==> src/rtl/gpio_responder.sv <==
// Beat responder for a GPIO agent: paces beats with a ready handshake and raises
// an interrupt per completed burst, keeping per-address-space burst counters.
module gpio_responder #(
   parameter int unsigned WAIT_CYCLES = 2,
   parameter bit          HOLD_ON_IRQ = 1'b1,
   parameter int unsigned CNT_W       = 8
) (
   input  logic               clk,
   input  logic               rst_n,
   input  logic               addr_space_1,
   input  logic               addr_space_0,
   input  logic               last,
   input  logic               irq_clr,
   output logic               ready,
   output logic               irq,
   output logic [1:0]         irq_space,
   output logic [CNT_W-1:0]   beat_cnt,
   output logic [4*CNT_W-1:0] burst_cnt,
   output logic               err
);

   // state  | meaning
   // ACCEPT | ready high, a beat is taken on every edge
   // WAIT   | ready low for WAIT_CYCLES cycles after a beat (or one cycle after reset)
   // HOLD   | ready low after a burst end until irq_clr
   typedef enum logic [1:0] {
      ST_ACCEPT = 2'd0,
      ST_WAIT   = 2'd1,
      ST_HOLD   = 2'd2
   } state_t;

   localparam logic [3:0]       WAIT_LOAD = (WAIT_CYCLES > 0) ? 4'(WAIT_CYCLES - 1) : 4'd0;
   localparam logic [CNT_W-1:0] CNT_MAX   = '1;

   state_t           state_q;
   logic [3:0]       wait_q;
   logic             ready_q;

   logic             in_burst_q, in_burst_d;
   logic [1:0]       bspace_q, bspace_d;
   logic [CNT_W-1:0] run_q, run_d;
   logic             irq_q, irq_d;
   logic             err_q, err_d;
   logic [1:0]       ispace_q, ispace_d;
   logic [CNT_W-1:0] beat_q, beat_d;
   logic [CNT_W-1:0] bc_q [4];
   logic [CNT_W-1:0] bc_d [4];

   logic [1:0]       space;
   logic [1:0]       cur_space;
   logic [CNT_W-1:0] run_inc;

   assign space = {addr_space_1, addr_space_0};

   always_ff @(posedge clk) begin
      if (!rst_n) begin
         state_q <= ST_WAIT;
         wait_q  <= 4'd0;
         ready_q <= 1'b0;
      end else begin
         case (state_q)
            ST_ACCEPT: begin
               if (last && HOLD_ON_IRQ) begin
                  state_q <= ST_HOLD;
                  ready_q <= 1'b0;
               end else if (WAIT_CYCLES > 0) begin
                  state_q <= ST_WAIT;
                  wait_q  <= WAIT_LOAD;
                  ready_q <= 1'b0;
               end
            end
            ST_WAIT: begin
               if (wait_q == 4'd0) begin
                  state_q <= ST_ACCEPT;
                  ready_q <= 1'b1;
               end else begin
                  wait_q <= wait_q - 4'd1;
               end
            end
            ST_HOLD: begin
               if (irq_clr) begin
                  if (WAIT_CYCLES > 0) begin
                     state_q <= ST_WAIT;
                     wait_q  <= WAIT_LOAD;
                  end else begin
                     state_q <= ST_ACCEPT;
                     ready_q <= 1'b1;
                  end
               end
            end
            default: begin
               state_q <= ST_WAIT;
               wait_q  <= 4'd0;
               ready_q <= 1'b0;
            end
         endcase
      end
   end

   always_comb begin
      in_burst_d = in_burst_q;
      bspace_d   = bspace_q;
      run_d      = run_q;
      irq_d      = irq_q;
      err_d      = err_q;
      ispace_d   = ispace_q;
      beat_d     = beat_q;
      for (int s = 0; s < 4; s++) bc_d[s] = bc_q[s];

      cur_space = in_burst_q ? bspace_q : space;
      run_inc   = (run_q == CNT_MAX) ? run_q : run_q + CNT_W'(1);

      if (irq_clr && irq_q) begin
         irq_d = 1'b0;
         err_d = 1'b0;
      end

      // An irq_clr on the completing edge acknowledges the old interrupt, so no overrun.
      if (ready_q) begin
         if (in_burst_q && (space != bspace_q)) err_d = 1'b1;
         if (last) begin
            if (irq_q && !irq_clr) err_d = 1'b1;
            beat_d          = run_inc;
            ispace_d        = cur_space;
            bc_d[cur_space] = bc_q[cur_space] + CNT_W'(1);
            irq_d           = 1'b1;
            in_burst_d      = 1'b0;
            run_d           = '0;
         end else begin
            in_burst_d = 1'b1;
            bspace_d   = cur_space;
            run_d      = run_inc;
         end
      end
   end

   always_ff @(posedge clk) begin
      if (!rst_n) begin
         in_burst_q <= 1'b0;
         bspace_q   <= 2'd0;
         run_q      <= '0;
         irq_q      <= 1'b0;
         err_q      <= 1'b0;
         ispace_q   <= 2'd0;
         beat_q     <= '0;
         for (int s = 0; s < 4; s++) bc_q[s] <= '0;
      end else begin
         in_burst_q <= in_burst_d;
         bspace_q   <= bspace_d;
         run_q      <= run_d;
         irq_q      <= irq_d;
         err_q      <= err_d;
         ispace_q   <= ispace_d;
         beat_q     <= beat_d;
         for (int s = 0; s < 4; s++) bc_q[s] <= bc_d[s];
      end
   end

   assign ready     = ready_q;
   assign irq       = irq_q;
   assign err       = err_q;
   assign irq_space = ispace_q;
   assign beat_cnt  = beat_q;

   for (genvar g = 0; g < 4; g++) begin : g_bc
      assign burst_cnt[g*CNT_W +: CNT_W] = bc_q[g];
   end

endmodule

==> config.mk <==
export PLATFORM = ihp-sg13g2
export DESIGN_NAME = gpio_responder
export DESIGN_NICKNAME = d
export VERILOG_FILES = /design/src/rtl/gpio_responder.sv
export SDC_FILE = /design/constraint.sdc
export NUM_CORES = 1
export LEC_CHECK = 0
export BUFFER_PORTS_ARGS = -buffer_cell sg13g2_buf_2
export CAP_MARGIN = 25
export CELL_PAD_IN_SITES_DETAIL_PLACEMENT = 1
export CELL_PAD_IN_SITES_GLOBAL_PLACEMENT = 1
export CORE_MARGIN = 22
export CORE_UTILIZATION = 50
export DETAILED_ROUTE_END_ITERATION = 16
export GPL_ROUTABILITY_DRIVEN = 0
export PLACE_DENSITY_LB_ADDON = 0.1
export SLEW_MARGIN = 20
export SYNTH_ARGS = -nofsm -noshare
export SYNTH_HDL_FRONTEND = slang
export SYNTH_SLANG_ARGS = --single-unit
export TNS_END_PERCENT = 20
==> constraint.sdc <==
create_clock -name clk -period 3 [get_ports clk]
set_input_delay 0.15 -clock clk [delete_from_list [all_inputs] [get_ports clk]]
set_output_delay 0.15 -clock clk [all_outputs]
set_load 0.01 [all_outputs]
==> ihp-sg13g2_excerpts/config.mk <==
# Excerpt of ihp-sg13g2/config.mk
# The design's config.mk overrides what is set with ?=.
export DONT_USE_CELLS += \
sg13g2_lgcp_1 \
sg13g2_sighold \
sg13g2_slgcp_1 \
sg13g2_dfrbp_2
export CORE_MARGIN ?= 17.5
export PLACE_DENSITY ?= 0.65
export MIN_ROUTING_LAYER    ?= Metal2
export MAX_ROUTING_LAYER    ?= Metal5
==> ihp-sg13g2_excerpts/tech.lef <==
# Excerpt of ihp-sg13g2/lef/sg13g2_tech.lef
LAYER Metal2
  TYPE ROUTING ;
  DIRECTION VERTICAL ;
  PITCH 0.48 ;
  WIDTH 0.20 ;
END Metal2
LAYER Metal3
  TYPE ROUTING ;
  DIRECTION HORIZONTAL ;
  PITCH 0.42 ;
  WIDTH 0.20 ;
END Metal3
LAYER Metal4
  TYPE ROUTING ;
  DIRECTION VERTICAL ;
  PITCH 0.48 ;
  WIDTH 0.20 ;
END Metal4
LAYER Metal5
  TYPE ROUTING ;
  DIRECTION HORIZONTAL ;
  PITCH 0.42 ;
  WIDTH 0.20 ;
END Metal5
# Excerpt of ihp-sg13g2/lef/sg13g2_stdcell.lef
SITE CoreSite
  CLASS CORE ;
  SIZE 0.48 BY 3.78 ;
END CoreSite
==> ihp-sg13g2_excerpts/setRC.tcl <==
# Excerpt of ihp-sg13g2/setRC.tcl
# kohm/um and pF/um, for estimates until the routed wires are extracted.
set_layer_rc -layer Metal2 -resistance 2.53519E-03 -capacitance 1.69121E-04
set_layer_rc -layer Metal3 -resistance 1.54329E-03 -capacitance 1.82832E-04
set_layer_rc -layer Metal4 -resistance 6.31424E-04 -capacitance 1.66454E-04
set_layer_rc -layer Metal5 -resistance 6.84051E-04 -capacitance 8.57431E-05
set_wire_rc -signal -resistance 2.07259E-03 -capacitance 1.73072E-04
set_wire_rc -clock -resistance 2.48603E-03 -capacitance 1.44812E-04
==> ihp-sg13g2_excerpts/cells.lib <==
/* Parts of the Liberty data used for synthesis and timing (excerpt, values as in the source).
   Cells: for some kinds of gate, the type with the most instances after synthesis (run 1). It also
   covers part of the worst setup path after synthesis (run 1). Some of that path's arcs have their
   delay table, with only the index points near the path's slews and loads. Of an arc's conditions,
   only those that set its delay on the path are kept. The other tables are samples, cut to their
   first index points. Everything else is left out. */
/* ihp-sg13g2/lib/sg13g2_stdcell_typ_1p20V_25C.lib */
library (sg13g2_stdcell_typ_1p20V_25C) {
  delay_model : table_lookup;
  capacitive_load_unit (1,pf);
  leakage_power_unit : "1pW";
  time_unit : "1ns";
  voltage_unit : "1V";
  input_threshold_pct_fall : 50;
  input_threshold_pct_rise : 50;
  nom_temperature : 25;
  nom_voltage : 1.2;
  output_threshold_pct_fall : 50;
  output_threshold_pct_rise : 50;
  slew_lower_threshold_pct_fall : 20;
  slew_lower_threshold_pct_rise : 20;
  slew_upper_threshold_pct_fall : 80;
  slew_upper_threshold_pct_rise : 80;
  operating_conditions (sg13g2_stdcell_typ_1p20V_25C) {
    process : 1;
    temperature : 25;
    voltage : 1.2;
  }
  power_lut_template (POWER_7x7ds1) {
    variable_1 : input_transition_time;
    variable_2 : total_output_net_capacitance;
  }
  lu_table_template (TIMING_DELAY_7x7ds1) {
    variable_1 : input_net_transition;
    variable_2 : total_output_net_capacitance;
  }
  power_lut_template (passive_POWER_7x1ds1) {
    variable_1 : input_transition_time;
  }
  cell (sg13g2_a21oi_1) {
    area : 9.072;
    cell_leakage_power : 114.477;
    pin (Y) {
      direction : "output";
      function : "!((A1*A2)+B1)";
      internal_power () {
        related_pin : "B1";
        rise_power (POWER_7x7ds1) {
          index_1 ("0.0186, 0.0966, 0.174");
          index_2 ("0.001, 0.0234, 0.039");
          values ( \
            "0.00220478, 0.00264468, 0.0026041", \
            "0.00214634, 0.00240001, 0.00244723", \
            "0.00229774, 0.00232475, 0.00238325" \
          );
        }
      }
    }
    pin (A1) {
      direction : "input";
      capacitance : 0.00301392;
    }
    pin (A2) {
      direction : "input";
      capacitance : 0.00304949;
    }
    pin (B1) {
      direction : "input";
      capacitance : 0.00287829;
    }
  }
  cell (sg13g2_buf_4) {
    area : 14.5152;
    pin (X) {
      direction : "output";
      function : "A";
      timing () {
        related_pin : "A";
        timing_sense : positive_unate;
        timing_type : combinational;
        cell_fall (TIMING_DELAY_7x7ds1) {
          index_1 ("0.0966, 0.174, 0.3294");
          index_2 ("0.001, 0.0936");
          values ( \
            "0.0998451, 0.165055", \
            "0.124525, 0.191821", \
            "0.159644, 0.231784" \
          );
        }
      }
    }
    pin (A) {
      direction : "input";
      capacitance : 0.00370215;
    }
  }
  cell (sg13g2_buf_8) {
    area : 23.5872;
    pin (X) {
      direction : "output";
      function : "A";
      timing () {
        related_pin : "A";
        timing_sense : positive_unate;
        timing_type : combinational;
        cell_fall (TIMING_DELAY_7x7ds1) {
          index_1 ("0.0186, 0.0966, 0.174");
          index_2 ("0.001, 0.1872");
          values ( \
            "0.0630408, 0.128584", \
            "0.100198, 0.166951", \
            "0.124937, 0.193854" \
          );
        }
      }
    }
    pin (A) {
      direction : "input";
      capacitance : 0.00856578;
    }
  }
  cell (sg13g2_dfrbpq_1) {
    area : 48.9888;
    cell_leakage_power : 510.516;
    pin (Q) {
      direction : "output";
      function : "IQ";
      timing () {
        related_pin : "CLK";
        timing_sense : non_unate;
        timing_type : rising_edge;
        cell_rise (TIMING_DELAY_7x7ds1) {
          index_1 ("0.0186, 0.0966");
          index_2 ("0.001, 0.0234");
          values ( \
            "0.156312, 0.221556", \
            "0.193883, 0.259702" \
          );
        }
      }
    }
    pin (CLK) {
      direction : "input";
      capacitance : 0.00276968;
      internal_power () {
        rise_power (passive_POWER_7x1ds1) {
          index_1 ("0.0186, 0.0966");
          values ( \
            "0.0110468, 0.0106605" \
          );
        }
      }
    }
    pin (D) {
      direction : "input";
      capacitance : 0.00141962;
    }
    pin (RESET_B) {
      direction : "input";
      capacitance : 0.00508666;
    }
    ff (IQ,IQN) {
      clear : "RESET_B'";
      clocked_on : "CLK";
      next_state : "D";
    }
  }
  cell (sg13g2_mux2_2) {
    area : 19.9584;
    pin (X) {
      direction : "output";
      function : "(!S*A0)+(S*A1)";
      timing () {
        related_pin : "S";
        timing_sense : negative_unate;
        timing_type : combinational;
        when : "(A0 * !A1)";
        cell_fall (TIMING_DELAY_7x7ds1) {
          index_1 ("0.0186, 0.0966");
          index_2 ("0.001, 0.0468, 0.078");
          values ( \
            "0.15996, 0.238554, 0.27659", \
            "0.193317, 0.272163, 0.310003" \
          );
        }
      }
    }
    pin (A0) {
      direction : "input";
      capacitance : 0.00277208;
    }
    pin (A1) {
      direction : "input";
      capacitance : 0.00287527;
    }
    pin (S) {
      direction : "input";
      capacitance : 0.00504218;
    }
  }
  cell (sg13g2_mux4_1) {
    area : 38.1024;
    pin (X) {
      direction : "output";
      function : "(A0*(!S0*!S1))+(A1*(S0*!S1))+(A2*(!S0*S1))+(A3*(S0*S1))";
      timing () {
        related_pin : "S0";
        timing_sense : negative_unate;
        timing_type : combinational;
        when : "(A2 * !A3 * S1)";
        cell_rise (TIMING_DELAY_7x7ds1) {
          index_1 ("0.0186, 0.0966");
          index_2 ("0.001, 0.0234, 0.039");
          values ( \
            "0.175779, 0.256402, 0.301511", \
            "0.21308, 0.294029, 0.338883" \
          );
        }
      }
    }
    pin (A0) {
      direction : "input";
      capacitance : 0.0027824;
    }
    pin (A1) {
      direction : "input";
      capacitance : 0.00275974;
    }
    pin (A2) {
      direction : "input";
      capacitance : 0.00278105;
    }
    pin (A3) {
      direction : "input";
      capacitance : 0.00284281;
    }
    pin (S0) {
      direction : "input";
      capacitance : 0.00824878;
    }
    pin (S1) {
      direction : "input";
      capacitance : 0.00501805;
    }
  }
  cell (sg13g2_nand4_1) {
    area : 10.8864;
    pin (Y) {
      direction : "output";
      function : "!(A*B*C*D)";
      timing () {
        related_pin : "B";
        timing_sense : negative_unate;
        timing_type : combinational;
        cell_fall (TIMING_DELAY_7x7ds1) {
          index_1 ("0.0186, 0.0966");
          index_2 ("0.001, 0.0234, 0.039");
          values ( \
            "0.0712232, 0.249198, 0.371532", \
            "0.0971045, 0.281225, 0.404159" \
          );
        }
      }
    }
    pin (A) {
      direction : "input";
      capacitance : 0.00287103;
    }
    pin (B) {
      direction : "input";
      capacitance : 0.00301034;
    }
    pin (C) {
      direction : "input";
      capacitance : 0.00302907;
    }
    pin (D) {
      direction : "input";
      capacitance : 0.00299934;
    }
  }
  cell (sg13g2_nor2_1) {
    area : 7.2576;
    cell_leakage_power : 82.9235;
    pin (Y) {
      direction : "output";
      function : "!(A+B)";
    }
    pin (A) {
      direction : "input";
      capacitance : 0.00304068;
    }
    pin (B) {
      direction : "input";
      capacitance : 0.00291906;
    }
  }
  cell (sg13g2_nor3_2) {
    area : 16.3296;
    pin (Y) {
      direction : "output";
      function : "!(A+B+C)";
      timing () {
        related_pin : "A";
        timing_sense : negative_unate;
        timing_type : combinational;
        cell_rise (TIMING_DELAY_7x7ds1) {
          index_1 ("0.0186, 0.0966, 0.174");
          index_2 ("0.001, 0.0468");
          values ( \
            "0.0698204, 0.274513", \
            "0.0948904, 0.301871", \
            "0.109775, 0.323608" \
          );
        }
      }
    }
    pin (A) {
      direction : "input";
      capacitance : 0.00575969;
    }
    pin (B) {
      direction : "input";
      capacitance : 0.0057518;
    }
    pin (C) {
      direction : "input";
      capacitance : 0.00557185;
    }
  }
  cell (sg13g2_o21ai_1) {
    area : 9.072;
    cell_leakage_power : 126.64;
    pin (Y) {
      direction : "output";
      function : "!((A1+A2)*B1)";
    }
    pin (A1) {
      direction : "input";
      capacitance : 0.00337155;
    }
    pin (A2) {
      direction : "input";
      capacitance : 0.0033406;
    }
    pin (B1) {
      direction : "input";
      capacitance : 0.00320963;
    }
  }
}
Word-level counts from Yosys, hierarchy flattened:

Memory sizes are Yosys's and may differ from the RTL's.
Cells that the tools add are included.

* add/subtract/negate cells: 3
* magnitude comparators: 2
* equal/unequal tests: 8
* multiplexer cells: 33
* bitwise gates (word level): 7
* reductions and logical operators: 12

Operators by type and width (number)
* 2-to-1 mux 32 bit: 2
* 2-to-1 mux 8 bit: 7
* bitwise mux 32 bit: 1
* adder 8 x 1 -> 8 bit, second input constant: 2
* demux 8 bit (select 2 bit): 1
* 2-to-1 mux 1 bit: 12
* 2-to-1 mux 4 bit: 3
* one-hot mux 4 bit (3 select lines): 1
* == test 8 bit, second input constant: 1
* 2-to-1 mux 2 bit: 4
* != test 2 bit, second input constant: 4
* AND reduction 2 bit: 4
* one-hot mux 2 bit (3 select lines): 1
* logical AND 1 bit: 4
* logical NOT 4 bit: 1
* bitwise OR 1 bit: 4
* subtractor 4 x 1 -> 4 bit, second input constant: 1
* greater-or-equal comparator 3 bit, second input constant: 1
* < comparator 3 x 1 -> 1 bit, second input constant: 1
* inverter 2 -> 3 bit: 1
* AND reduction 3 bit: 1
* == test 2 x 1 -> 1 bit, second input constant: 1
* == test 2 bit, second input constant: 1
* logical NOT 2 bit: 1
* 4 further kinds: 5

* bits in registers: 30
* memory bits (writable): 32
* input bits: 6
* output and inout bits: 45
* memories: 1

Memories
* bc_q: depth 4, width 8, read ports 5, clocked after memory_dff 0, wr ports 4, RTL line 46 `logic [CNT_W-1:0] bc_q [4];`

Longest topological paths before layout:

Gate-level depths: netlist (run 1).

* word-level depth: 10
* gate-level depth with buffers: 8

Worst setup path before layout (run 1):

Ideal clock, no wire load.

* path kind: register -> register
* from: register in_burst_q
* to: memory bc_q[2][7]
* data arrival time: 1.310 ns
* setup slack: 1.568 ns
* stages on the path, launching flop included: 8
* buffers on the path: 2
* cells stage by stage: dfrbpq_1 > mux2_2 > buf_8 > mux4_1 > nand4_1 > buf_4 > nor3_2 > mux2_1

RTL lines
* start, declared: RTL line 39 `logic in_burst_q, in_burst_d;`
* start signal, assigned: RTL line 148 `in_burst_q <= in_burst_d;`
* end, declared: RTL line 46

Cells and area after synthesis (run 1), for the excerpt's cell types:

Cells by type
* dfrbpq_1: number 62, area 3037.3 sq um
* a21oi_1: number 48, area 435.5 sq um
* nor2_1: number 37, area 268.5 sq um
* o21ai_1: number 29, area 263.1 sq um
* nand4_1: number 8, area 87.1 sq um
* mux4_1: number 7, area 266.7 sq um
* nor3_2: number 5, area 81.6 sq um
* buf_8: number 2, area 47.2 sq um
* mux2_2: number 1, area 20.0 sq um
* buf_4: number 1, area 14.5 sq um
* types not in the excerpt (22): number 151, area 1438.8 sq um
* all cells: number 351, area 5960.3 sq um

Worst setup path after synthesis (run 1), arc by arc:

Ideal clock, no wire load.

* path kind: register -> register
* clock arrival at the launching flip-flop: 0.0000 ns

Arc by arc
* dfrbpq_1: pins CLK to Q, edge in and out rise to rise, slew at the input 0.0000 ns, fanout 4, output load 0.0162 pF, arc delay 0.1915 ns
* mux2_2: pins S to X, edge in and out rise to fall, slew at the input 0.0755 ns, fanout 1, output load 0.0084 pF, arc delay 0.1971 ns
* buf_8: pins A to X, edge in and out fall to fall, slew at the input 0.0450 ns, fanout 5, output load 0.0351 pF, arc delay 0.0877 ns
* mux4_1: pins S0 to X, edge in and out fall to rise, slew at the input 0.0294 ns, fanout 5, output load 0.0174 pF, arc delay 0.2402 ns
* nand4_1: pins B to Y, edge in and out rise to fall, slew at the input 0.0902 ns, fanout 4, output load 0.0109 pF, arc delay 0.1760 ns
* buf_4: pins A to X, edge in and out fall to fall, slew at the input 0.1590 ns, fanout 10, output load 0.0430 pF, arc delay 0.1501 ns
* nor3_2: pins A to Y, edge in and out fall to rise, slew at the input 0.0512 ns, fanout 1, output load 0.0051 pF, arc delay 0.0987 ns
* mux2_1: pins S to X, edge in and out rise to fall, slew at the input 0.0867 ns, fanout 1, output load 0.0014 pF, arc delay 0.1690 ns

* data arrival time: 1.3102 ns
* required time: 2.8782 ns
* setup slack: 1.5680 ns

==> flow_summary.yaml, run 1 <==
power:
  peakVddDrop_uv: 2446
  power.leakage_nw: 255.5
  power_mw: 2.348
  power_density_mw_per_mm2: 324.7
status:
  violations: "max-fanout violations"
  status: "finished, violations left"
cts:
  cts_root_buf: "buf_4"
  cts_tree: "done"
  clk_pin_slew_ns: 0.03
  clock_latency_ns: 0.33
  clkSinkCount: 62
  htreeDepth: 4
  cts_buffers: 17
  cts_buffer_depth: 2
logic_synthesis:
  synth_area_mm2: 0.005960
  yosys_warnings: 1
  synth_area_per_cell_um2: 16.98
  syn_inst: 351
  yosysSeqAreaShare: 0.5096
  synth_cell_type_count: 32
  ys_ff_latch: 62
setup_path:
  cp-end-kind: "register"
  r2r-start: "in_burst_q$_SDFFE_PN0P_"
  cpPeakStageDelay_ns: 0.31
  cp_num_cells: 8
  path_buf_inv: 3
  r2r_setup_slack_ns: 0.93
  cpMostUsedCell: "buf_1"
  cp-start-kind: "register"
  required_ns: 3.22
  cp_max_fo: 7
  worstSetupPathType: "register to register"
  cpMaxStageDelayCell: "nand4_1"
  path_cells: "mux2_2 -> buf_1 -> buf_1 -> mux4_1 -> nand4_1 -> buf_1 -> nor3_2 -> mux2_1"
  cp.arrival_ns: 2.29
  r2r_end: "bc_q[1][7]$_SDFFE_PN0P_"
  path_delay_family: "buffers and inverters"
  reg2regPathDepth: 8
floorplan:
  io_pins: 51
  fp.dieArea_mm2: 0.02346
  tap_cells: 0
  die_h_um: 153.2
  die_w_um: 153.2
  rows: 28
  core_mm2: 0.01153
  initial_utilization: 0.5168
timing:
  drv_slew: 0
  tns_ns: 0
  drv_fanout: 1
  fin_crit_sh: 0.6903
  slew_headroom: 0.7796
  final-hold-violation-count: 0
  finClkSkew_ns: 0.002671
  clock.fmax_mhz: 482.9
  worst_pin_slew_ns: 0.5526
  finalSetupViolCount: 0
  whs_ns: 0.03847
  rsz0062_at_grt: "false"
  fin_crit_ns: 2.071
placed_design:
  placed_cell_area_mm2: 0.006811
  dp_hpwl_mm: 9.715
  portBuffers: 50
min_path:
  hold_start: "irq_clr"
  holdPathEnd: "state_q[1]$_SDFFE_PN0P_"
  hold_depth: 4
  min_path_type: "primary input to register"
layout:
  drive_gt1_frac: 0.1515
  syn2layout_area_growth_pct: 21.31
  nFillCells: 768
  layout.nets: 488
  register_area_mm2: 0.003037
  final_cell_mix: "dfrbpq_1 (62), tiehi (62), buf_2 (50), a21oi_1 (48), nor2_1 (37)"
  multi_input_area_mm2: 0.002602
  finish.instance_area_mm2: 0.007230
  diodes: 0
  fin_util: 0.6270
job:
  cap_violations: 0
routing:
  avgViaCountPerCell: 5.807
  drt-total-wl_mm: 12.74
  post_drt_wl_per_cell_um: 26.43
  vias: 2799
  firstDrtPassIters: 4
  drc_errors: 0
  antenna_left: 0
  drtIter0Drc: 179
grt:
  antenna_found_initial: 0
  grtUsageTotal: 0.07689
  grt_pass1_wl_mm: 20.37
  grt_pass1_vias: 2998
  grt_max_degree: 17
  grt-ovfl-total: 0
## cell type report
type / instances / share of cell area
flip-flops and latches: 62 / 0.4201
multi-input cells: 247 / 0.3598
repair buffers: 76 / 0.09009
tie cells: 62 / 0.06223
clock buffers: 17 / 0.05420
inverters: 16 / 0.01205
clock inverters: 2 / 0.001506
## synthesized netlist by cell type
| master | instances | area [um^2] |
|---|---|---|
| or4_1 | 3 | 43.55 |
| and2_1 | 18 | 163.3 |
| buf_4 | 1 | 14.52 |
| nand2b_1 | 4 | 36.29 |
| nor2b_1 | 3 | 27.22 |
| a21oi_1 | 48 | 435.5 |
| inv_1 | 16 | 87.09 |
| dfrbpq_1 | 62 | 3037 |
| nor2_1 | 37 | 268.5 |
| nand2_1 | 21 | 152.4 |
| nand3b_1 | 3 | 38.10 |
| nor3_1 | 13 | 117.9 |
| mux4_1 | 7 | 266.7 |
| and4_1 | 1 | 14.52 |
| nand3_1 | 16 | 145.2 |
| nand4_1 | 8 | 87.09 |
| buf_8 | 2 | 47.17 |
| xnor2_1 | 7 | 101.6 |
| nor3_2 | 5 | 81.65 |
| o21ai_1 | 29 | 263.1 |
| tiehi | 1 | 7.258 |
| buf_1 | 19 | 137.9 |
| or3_1 | 1 | 12.70 |
| and3_1 | 2 | 25.40 |
| buf_2 | 3 | 27.22 |
| nor4_1 | 1 | 10.89 |
| mux2_2 | 1 | 19.96 |
| a221oi_1 | 2 | 29.03 |
| mux2_1 | 6 | 108.9 |
| a21o_1 | 2 | 25.40 |
| xor2_1 | 8 | 116.1 |
| a22oi_1 | 1 | 10.85 |
## worst min-delay path, stage by stage
cell and delay, ns:
buf_2 0.06, nand2_1 0.05, o21ai_1 0.04, nor3_1 0.03
## cell families after synthesis
family / count (synthesis) / share of synthesized area
and+or+nand+nor: 136 / 0.2055
AOI/OAI and AO/OA: 82 / 0.1282
DFF: 62 / 0.5096
buffers and inverters: 41 / 0.05266
xor gates and xnor gates: 15 / 0.03653
muxes: 14 / 0.06636
other: 1 / 0.001218
## repair_timing
action	in CTS	in global routing
setup buffers	0	0
resized for setup	0	0
hold endpoints to repair	0	1
hold buffers	0	1
## sequential cells by signal, summed over array words and instances (netlist names), 2 cells and up
signal and flops:
irq_space 2, beat_cnt 8, state_q 2, run_q 8
bspace_q 2, bc_q 32, wait_q 4
## per-layer routing
layer,vias up,wire (um),GRT usage
Metal5,-,0,0
Metal4,0,241,0.001565
Metal3,50,5331,0.1159
Metal2,1272,7167,0.2005
Metal1,1477,-,-
## metrics by stage
stage | setup slack, ns | std cells
after global routing | 0.8422 | 482
final | 0.9292 | 482
after floorplan | 1.568 | 412
after CTS | 0.9516 | 481
after detailed placement | 0.9688 | 462
after global placement | 1.040 | 462
## how the worst max path moves through the flow
stage / startpoint / endpoint / slack (ns)
final: in_burst_q$_SDFFE_PN0P_ / bc_q[1][7]$_SDFFE_PN0P_ / 0.93
after floorplan: in_burst_q$_SDFFE_PN0P_ / bc_q[2][7]$_SDFFE_PN0P_ / 1.57
after global placement: in_burst_q$_SDFFE_PN0P_ / bc_q[1][7]$_SDFFE_PN0P_ / 1.04
after detailed placement: in_burst_q$_SDFFE_PN0P_ / bc_q[1][7]$_SDFFE_PN0P_ / 0.97
after CTS: in_burst_q$_SDFFE_PN0P_ / bc_q[1][7]$_SDFFE_PN0P_ / 0.95
after global routing: in_burst_q$_SDFFE_PN0P_ / bc_q[1][7]$_SDFFE_PN0P_ / 0.84
## power breakdown
group	switching [mW]	internal [mW]
Combinational	0.230	0.183
Clock	0.227	0.403
Sequential	0.0566	1.25
Note: power is estimated with default switching activity, not from simulation.
==> inputs of run 2 (changes only) <==
--- a/config.mk
+++ b/config.mk
@@ -10,7 +10,7 @@
 export CELL_PAD_IN_SITES_DETAIL_PLACEMENT = 1
 export CELL_PAD_IN_SITES_GLOBAL_PLACEMENT = 1
 export CORE_MARGIN = 22
-export CORE_UTILIZATION = 50
+export CORE_UTILIZATION = 46
 export DETAILED_ROUTE_END_ITERATION = 16
 export GPL_ROUTABILITY_DRIVEN = 0
 export PLACE_DENSITY_LB_ADDON = 0.1
==> constraint.sdc (replaced) <==
create_clock -name clk -period 2.1 [get_ports clk]
set_input_delay 0.105 -clock clk [delete_from_list [all_inputs] [get_ports clk]]
set_output_delay 0.105 -clock clk [all_outputs]
set_load 0.01 [all_outputs]
==> run 2 against run 1 <==
  * The flow still finishes with violations (max-fanout violations)
  * Worst setup slack got worse by 0.53 ns
  * Via count rose by 0.75%
  * Clock skew rose by 0.0025 ns
  * Sequential power rose by 42%
  * Largest cell class unchanged
  * Non-clock buffer count rose by 3
  * Die area rose by 6.2%
  * Critical path depth did not move
  * Highest routed layer unchanged
  * Power rose by 43%
  * Fmax rose by 22%
==> flow_summary.yaml, run 2 (synthesized netlist as in run 1, its figures left out) <==
setup_path:
  cp-end-kind: "register"
  cpMaxStageDelayCell: "mux2_2"
  path_delay_family: "multiplexers"
  worstSetupPathType: "register to register"
  required_ns: 2.31
  cp_max_fo: 8
  path_buf_inv: 3
  cpPeakStageDelay_ns: 0.26
  r2r_setup_slack_ns: 0.40
  path_cells: "mux2_2 -> buf_1 -> mux4_1 -> nand4_1 -> buf_1 -> buf_4 -> nor3_2 -> mux2_1"
  cp.arrival_ns: 1.92
  cp_num_cells: 8
  cp-start-kind: "register"
  reg2regPathDepth: 8
  cpMostUsedCell: "buf_1"
status:
  violations: "max-fanout violations"
  status: "finished, violations left"
floorplan:
  die_h_um: 157.8
  fp.dieArea_mm2: 0.02491
  core_mm2: 0.01242
  tap_cells: 0
  io_pins: 51
  initial_utilization: 0.4800
  die_w_um: 157.8
  rows: 29
timing:
  tns_ns: 0
  clock.fmax_mhz: 587.1
  finClkSkew_ns: 0.005157
  whs_ns: 0.05366
  drv_fanout: 1
  fin_crit_ns: 1.703
  worst_pin_slew_ns: 0.4980
  final-hold-violation-count: 0
  slew_headroom: 0.8014
  rsz0062_at_grt: "false"
  drv_slew: 0
  fin_crit_sh: 0.8111
  finalSetupViolCount: 0
grt:
  grtUsageTotal: 0.07381
  antenna_found_initial: 0
  grt_max_degree: 17
  grt-ovfl-total: 0
  grt_pass1_wl_mm: 19.94
  grt_pass1_vias: 2925
routing:
  antenna_left: 0
  drtIter0Drc: 137
  drt-total-wl_mm: 12.71
  drc_errors: 0
  firstDrtPassIters: 4
  post_drt_wl_per_cell_um: 26.21
  avgViaCountPerCell: 5.814
  vias: 2820
min_path:
  hold_depth: 3
  min_path_type: "primary input to register"
layout:
  layout.nets: 491
  diodes: 0
  top_register: "bc_q"
  finish.instance_area_mm2: 0.007259
  final_cell_mix: "dfrbpq_1 (62), tiehi (62), buf_2 (50), a21oi_1 (48), nor2_1 (37)"
  drive_gt1_frac: 0.1526
  largest_register_ffs: 32
  syn2layout_area_growth_pct: 21.80
placed_design:
  portBuffers: 50
  dp_hpwl_mm: 9.882
  placed_cell_area_mm2: 0.006840
cts:
  cts_tree: "done"
  cts_buffers: 17
  cts_buffer_depth: 2
  clk_pin_slew_ns: 0.03
  cts-resized-gates: 0
  htreeDepth: 4
  cts_root_buf: "buf_4"
  clkSinkCount: 62
  clock_latency_ns: 0.33
power:
  peakVddDrop_uv: 5874
  power_density_mw_per_mm2: 463.1
  power.leakage_nw: 312.2
job:
  cap_violations: 0
-- run 2: changes by cell type in the layout (fill, tap and decap cells not counted), sizes merged --
| cell | previous run | this run |
|---|---|---|
| buf | 92 | 95 |
-- run 2: what timing repair did --
action                    4_1_cts  5_1_grt
setup buffers                   0        0
hold endpoints to repair        1        0
hold buffers                    1        0
-- run 2: per-stage QoR --
| stage | instances | utilization | setup slack [ns] | power, mW |
|---|---|---|---|---|
| floorplan | 412 | - | 0.6680 | 2.288 |
| global placement | 465 | 0.5508 | 0.4710 | 2.440 |
| detailed placement | 465 | 0.5508 | 0.4164 | 2.465 |
| CTS | 485 | 0.5846 | 0.3924 | 3.385 |
| global route | 485 | 0.5846 | 0.3012 | 3.510 |
| finish | 485 | 0.5846 | 0.3967 | 3.362 |
-- run 2: routing by layer --
layer	vias up	track usage	share of wire	wire, um
Metal1	1479	-	-	-
Metal2	1294	0.2002	0.57	7204
Metal3	47	0.1066	0.41	5238
Metal4	0	0	0.021	269
Metal5	-	0	0	0
-- run 2: cell type report --
class / instances / area [um^2]
Sequential cell: 62 / 3037
Fill cell: 826 / 5158
Clock buffer: 17 / 391.9
Timing Repair Buffer: 79 / 680.4
Tie cell: 62 / 450.0
Multi-Input combinational cell: 247 / 2602
Clock inverter: 2 / 10.89
Inverter: 16 / 87.09
-- run 2: worst paths after layout --
kind,start,to
worst max-delay path,in_burst_q$_SDFFE_PN0P_,bc_q[1][7]$_SDFFE_PN0P_
worst min-delay path,last,bspace_q[0]$_SDFFE_PN0P_
worst max register to register,in_burst_q$_SDFFE_PN0P_,bc_q[1][7]$_SDFFE_PN0P_
worst min register to register,wait_q[3]$_SDFFE_PN0P_,wait_q[3]$_SDFFE_PN0P_
-- run 2: power by group --
part	internal [mW]	total (mW)	switching, mW
logic	0.259	0.587	0.327
clock network	0.576	0.914	0.338
registers	1.78	1.86	0.0772
total	2.62	3.36	0.743
-- run 2: worst min-delay path, cell delays in order --
cell and delay, ns:
buf_2 0.09, nor3_1 0.11, nor3_1 0.05
==> inputs of run 3 (changes only) <==
--- a/config.mk
+++ b/config.mk
@@ -5,12 +5,13 @@
 export SDC_FILE = /design/constraint.sdc
 export NUM_CORES = 1
 export LEC_CHECK = 0
+export ABC_AREA = 1
 export BUFFER_PORTS_ARGS = -buffer_cell sg13g2_buf_2
 export CAP_MARGIN = 25
 export CELL_PAD_IN_SITES_DETAIL_PLACEMENT = 1
 export CELL_PAD_IN_SITES_GLOBAL_PLACEMENT = 1
 export CORE_MARGIN = 22
-export CORE_UTILIZATION = 46
+export CORE_UTILIZATION = 45
 export DETAILED_ROUTE_END_ITERATION = 16
 export GPL_ROUTABILITY_DRIVEN = 0
 export PLACE_DENSITY_LB_ADDON = 0.1
==> constraint.sdc (replaced) <==
create_clock -name clk -period 1.6 [get_ports clk]
set_input_delay 0.08 -clock clk [delete_from_list [all_inputs] [get_ports clk]]
set_output_delay 0.08 -clock clk [all_outputs]
set_load 0.01 [all_outputs]
==> run 3 against run 2 <==
  * The run still ends with max-fanout violations unresolved
  * Utilization decreased by 0.95 points
  * Power up 32%
  * Critical path depth rose by 5
  * Wire length down 6.6%
  * Clock-buffer cell count is the same
  * Cell count grew 4.5%
  * Critical path type unchanged
  * Via count down 3.0%
  * Design area down 3.3%
  * Clock skew down 0.0016 ns
  * Register-to-register slack worse by 0.33 ns
==> flow_summary.yaml, run 3 <==
layout:
  drive_gt1_frac: 0.1893
  layout.nets: 513
  fin_util: 0.5751
  top_register: "bc_q"
  syn2layout_area_growth_pct: 25.01
  diodes: 0
  final_cell_mix: "nand2_1 (63), tiehi (62), dfrbpq_1 (61), o21ai_1 (56), buf_2 (51)"
  largest_register_ffs: 32
  final_cell_count_no_fill: 507
  final_common_cell: "nand2_1"
logic_synthesis:
  synth_top_area_share: 0.5409
  netlist_top_cells_count: "nand2_1 (65), dfrbpq_1 (62), o21ai_1 (56), a21oi_1 (45), inv_1 (34)"
  synthTopCellsByArea: "dfrbpq_1 (54%), o21ai_1 (9.0%), nand2_1 (8.4%)"
  yosysTopAreaCell: "dfrbpq_1"
  synth_area_per_cell_um2: 15.77
  synth_area_mm2: 0.005616
  yosys_warnings: 1
  ys.flop_type: "dfrbpq_1"
  synth_cell_type_count: 27
  ys_ff_latch: 62
  synth_most_common_cell: "nand2_1"
  syn_inst: 356
  yosysSeqAreaShare: 0.5409
floorplan:
  tap_cells: 0
  die_h_um: 155.7
  fp.dieArea_mm2: 0.02425
  die_w_um: 155.7
  initial_utilization: 0.4600
  rows: 29
  io_pins: 51
  core_mm2: 0.01221
timing:
  finalSetupViolCount: 0
  fin_crit_sh: 0.9569
  worst_pin_slew_ns: 0.3418
  finClkSkew_ns: 0.003578
  slew_headroom: 0.8637
  clock.fmax_mhz: 653.2
  drv_fanout: 1
  final-hold-violation-count: 0
  drv_slew: 0
  fin_crit_ns: 1.531
  rsz0062_at_grt: "true"
setup_path:
  cp-end-kind: "register"
  cp-start-kind: "register"
  cp_max_fo: 6
  reg2regPathDepth: 13
  required_ns: 1.80
  worstSetupPathType: "register to register"
  cp.arrival_ns: 1.73
  path_buf_inv: 2
  cpMostUsedCell: "nor2_2"
  cpMaxStageDelayCell: "dfrbpq_2"
  cp_num_cells: 13
  path_cells: "inv_4 -> nand2_1 -> nand2_2 -> nor2_2 -> nand2_1 -> nand2_2 -> nor2_2 -> nor2_2 -> nand3_1 -> buf_4 -> nor3_2 -> xnor2_1 -> a21oi_1"
  cpPeakStageDelay_ns: 0.22
  path_delay_family: "simple AND/OR/NAND/NOR gates"
routing:
  avgViaCountPerCell: 5.396
  metal3_length_mm: 5.233
  vias: 2736
  routedLengthmetal2_mm: 6.555
  wl_metal4_um: 81
  firstDrtPassIters: 4
  drt-total-wl_mm: 11.87
  drc_errors: 0
  antenna_left: 0
  drtIter0Drc: 129
  post_drt_wl_per_cell_um: 23.41
grt:
  grt_pass1_vias: 2959
  antenna_found_initial: 0
  grt-ovfl-total: 0
  grt_pass1_wl_mm: 18.81
  grtUsageTotal: 0.06935
  grt_max_degree: 17
cts:
  cts_tree: "done"
  htreeDepth: 4
  clk_pin_slew_ns: 0.03
  clkSinkCount: 62
  cts_root_buf: "buf_4"
  clock_latency_ns: 0.33
  cts_buffer_depth: 2
  cts_buffers: 17
min_path:
  hold_depth: 4
  min_path_type: "primary input to register"
placed_design:
  portBuffers: 50
  post-place-cells: 486
  dp_hpwl_mm: 9.455
power:
  peakVddDrop_uv: 10430
  power_density_mw_per_mm2: 631.1
  power.leakage_nw: 306.2
job:
  cap_violations: 0
status:
  violations: "max-fanout violations"
  status: "finished, violations left"
run 3: kinds of logic after synthesis:
logic type | Yosys count | synth area share
AOI/OAI and AO/OA | 111 | 0.1848
DFF | 62 | 0.5409
xor gates and xnor gates | 7 | 0.01809
buffers and inverters | 46 | 0.06365
and+or+nand+nor | 129 | 0.1913
other | 1 | 0.001292
run 3: per-stage QoR:
stage	hold slack, ns	instance area, um^2	TNS, ns	setup WS, ns	power [mW]
after floorplan	0.2101	6058	0	0.1893	2.956
after global placement	0.2778	6570	0	0.05059	3.234
after detailed placement	0.2827	6570	-0.1267	-0.04362	3.265
after CTS	0.04234	7004	0	0.02002	4.456
after global routing	0.04194	7020	-0.2339	-0.05201	4.640
final	0.05591	7020	0	0.06901	4.430
run 3: layer usage:
metal   vias to the layer above  part of all wire  GRT usage
Metal5                        -                 0          0
Metal4                        0            0.0068          0
Metal3                       28              0.44     0.1096
Metal1                     1475                 -          -
Metal2                     1233              0.55     0.1757
run 3: area by class of cell:
type                    count  area, um^2
clock buffers              17       391.9
clock inverters             2       10.89
fillers                   856        5187
inverters                  36       203.2
flip-flops and latches     62        3039
repair buffers             81       696.7
multi-input cells         247        2228
tie cells                  62       450.0
run 3: path summary, 6_finish.rpt:
check | start | endpoint | slack (ns)
worst max-delay path | in_burst_q$_SDFFE_PN0P_ | bc_q[2][6]$_SDFFE_PN0P_ | 0.07
worst min-delay path | last | state_q[1]$_SDFFE_PN0P_ | 0.06
worst max register to register | in_burst_q$_SDFFE_PN0P_ | bc_q[2][6]$_SDFFE_PN0P_ | 0.07
worst min register to register | wait_q[3]$_SDFFE_PN0P_ | wait_q[3]$_SDFFE_PN0P_ | 0.28
run 3: what timing repair did:
| action | in CTS | in global routing |
|---|---|---|
| resized for setup | 0 | 5 |
| endpoints found under the setup margin | 11 | 28 |
| pin swaps | 0 | 5 |
| hold buffers | 1 | 0 |
| endpoints found under the hold margin | 1 | 0 |
| setup buffers | 1 | 0 |
run 3: worst reg2reg max path: cells and delay by family, from the launching register on:
family          cells  stage delay [ns]
compound gates      1             0.11
xor+xnor            1             0.19
buf+inv             2             0.15
flops               1             0.22
simple gates        9             0.73
run 3: where the power goes:
part           internal [mW]  switching [mW]
sequential              2.35           0.101
combinational          0.260           0.533
clock                  0.755           0.429
total                   3.37            1.06
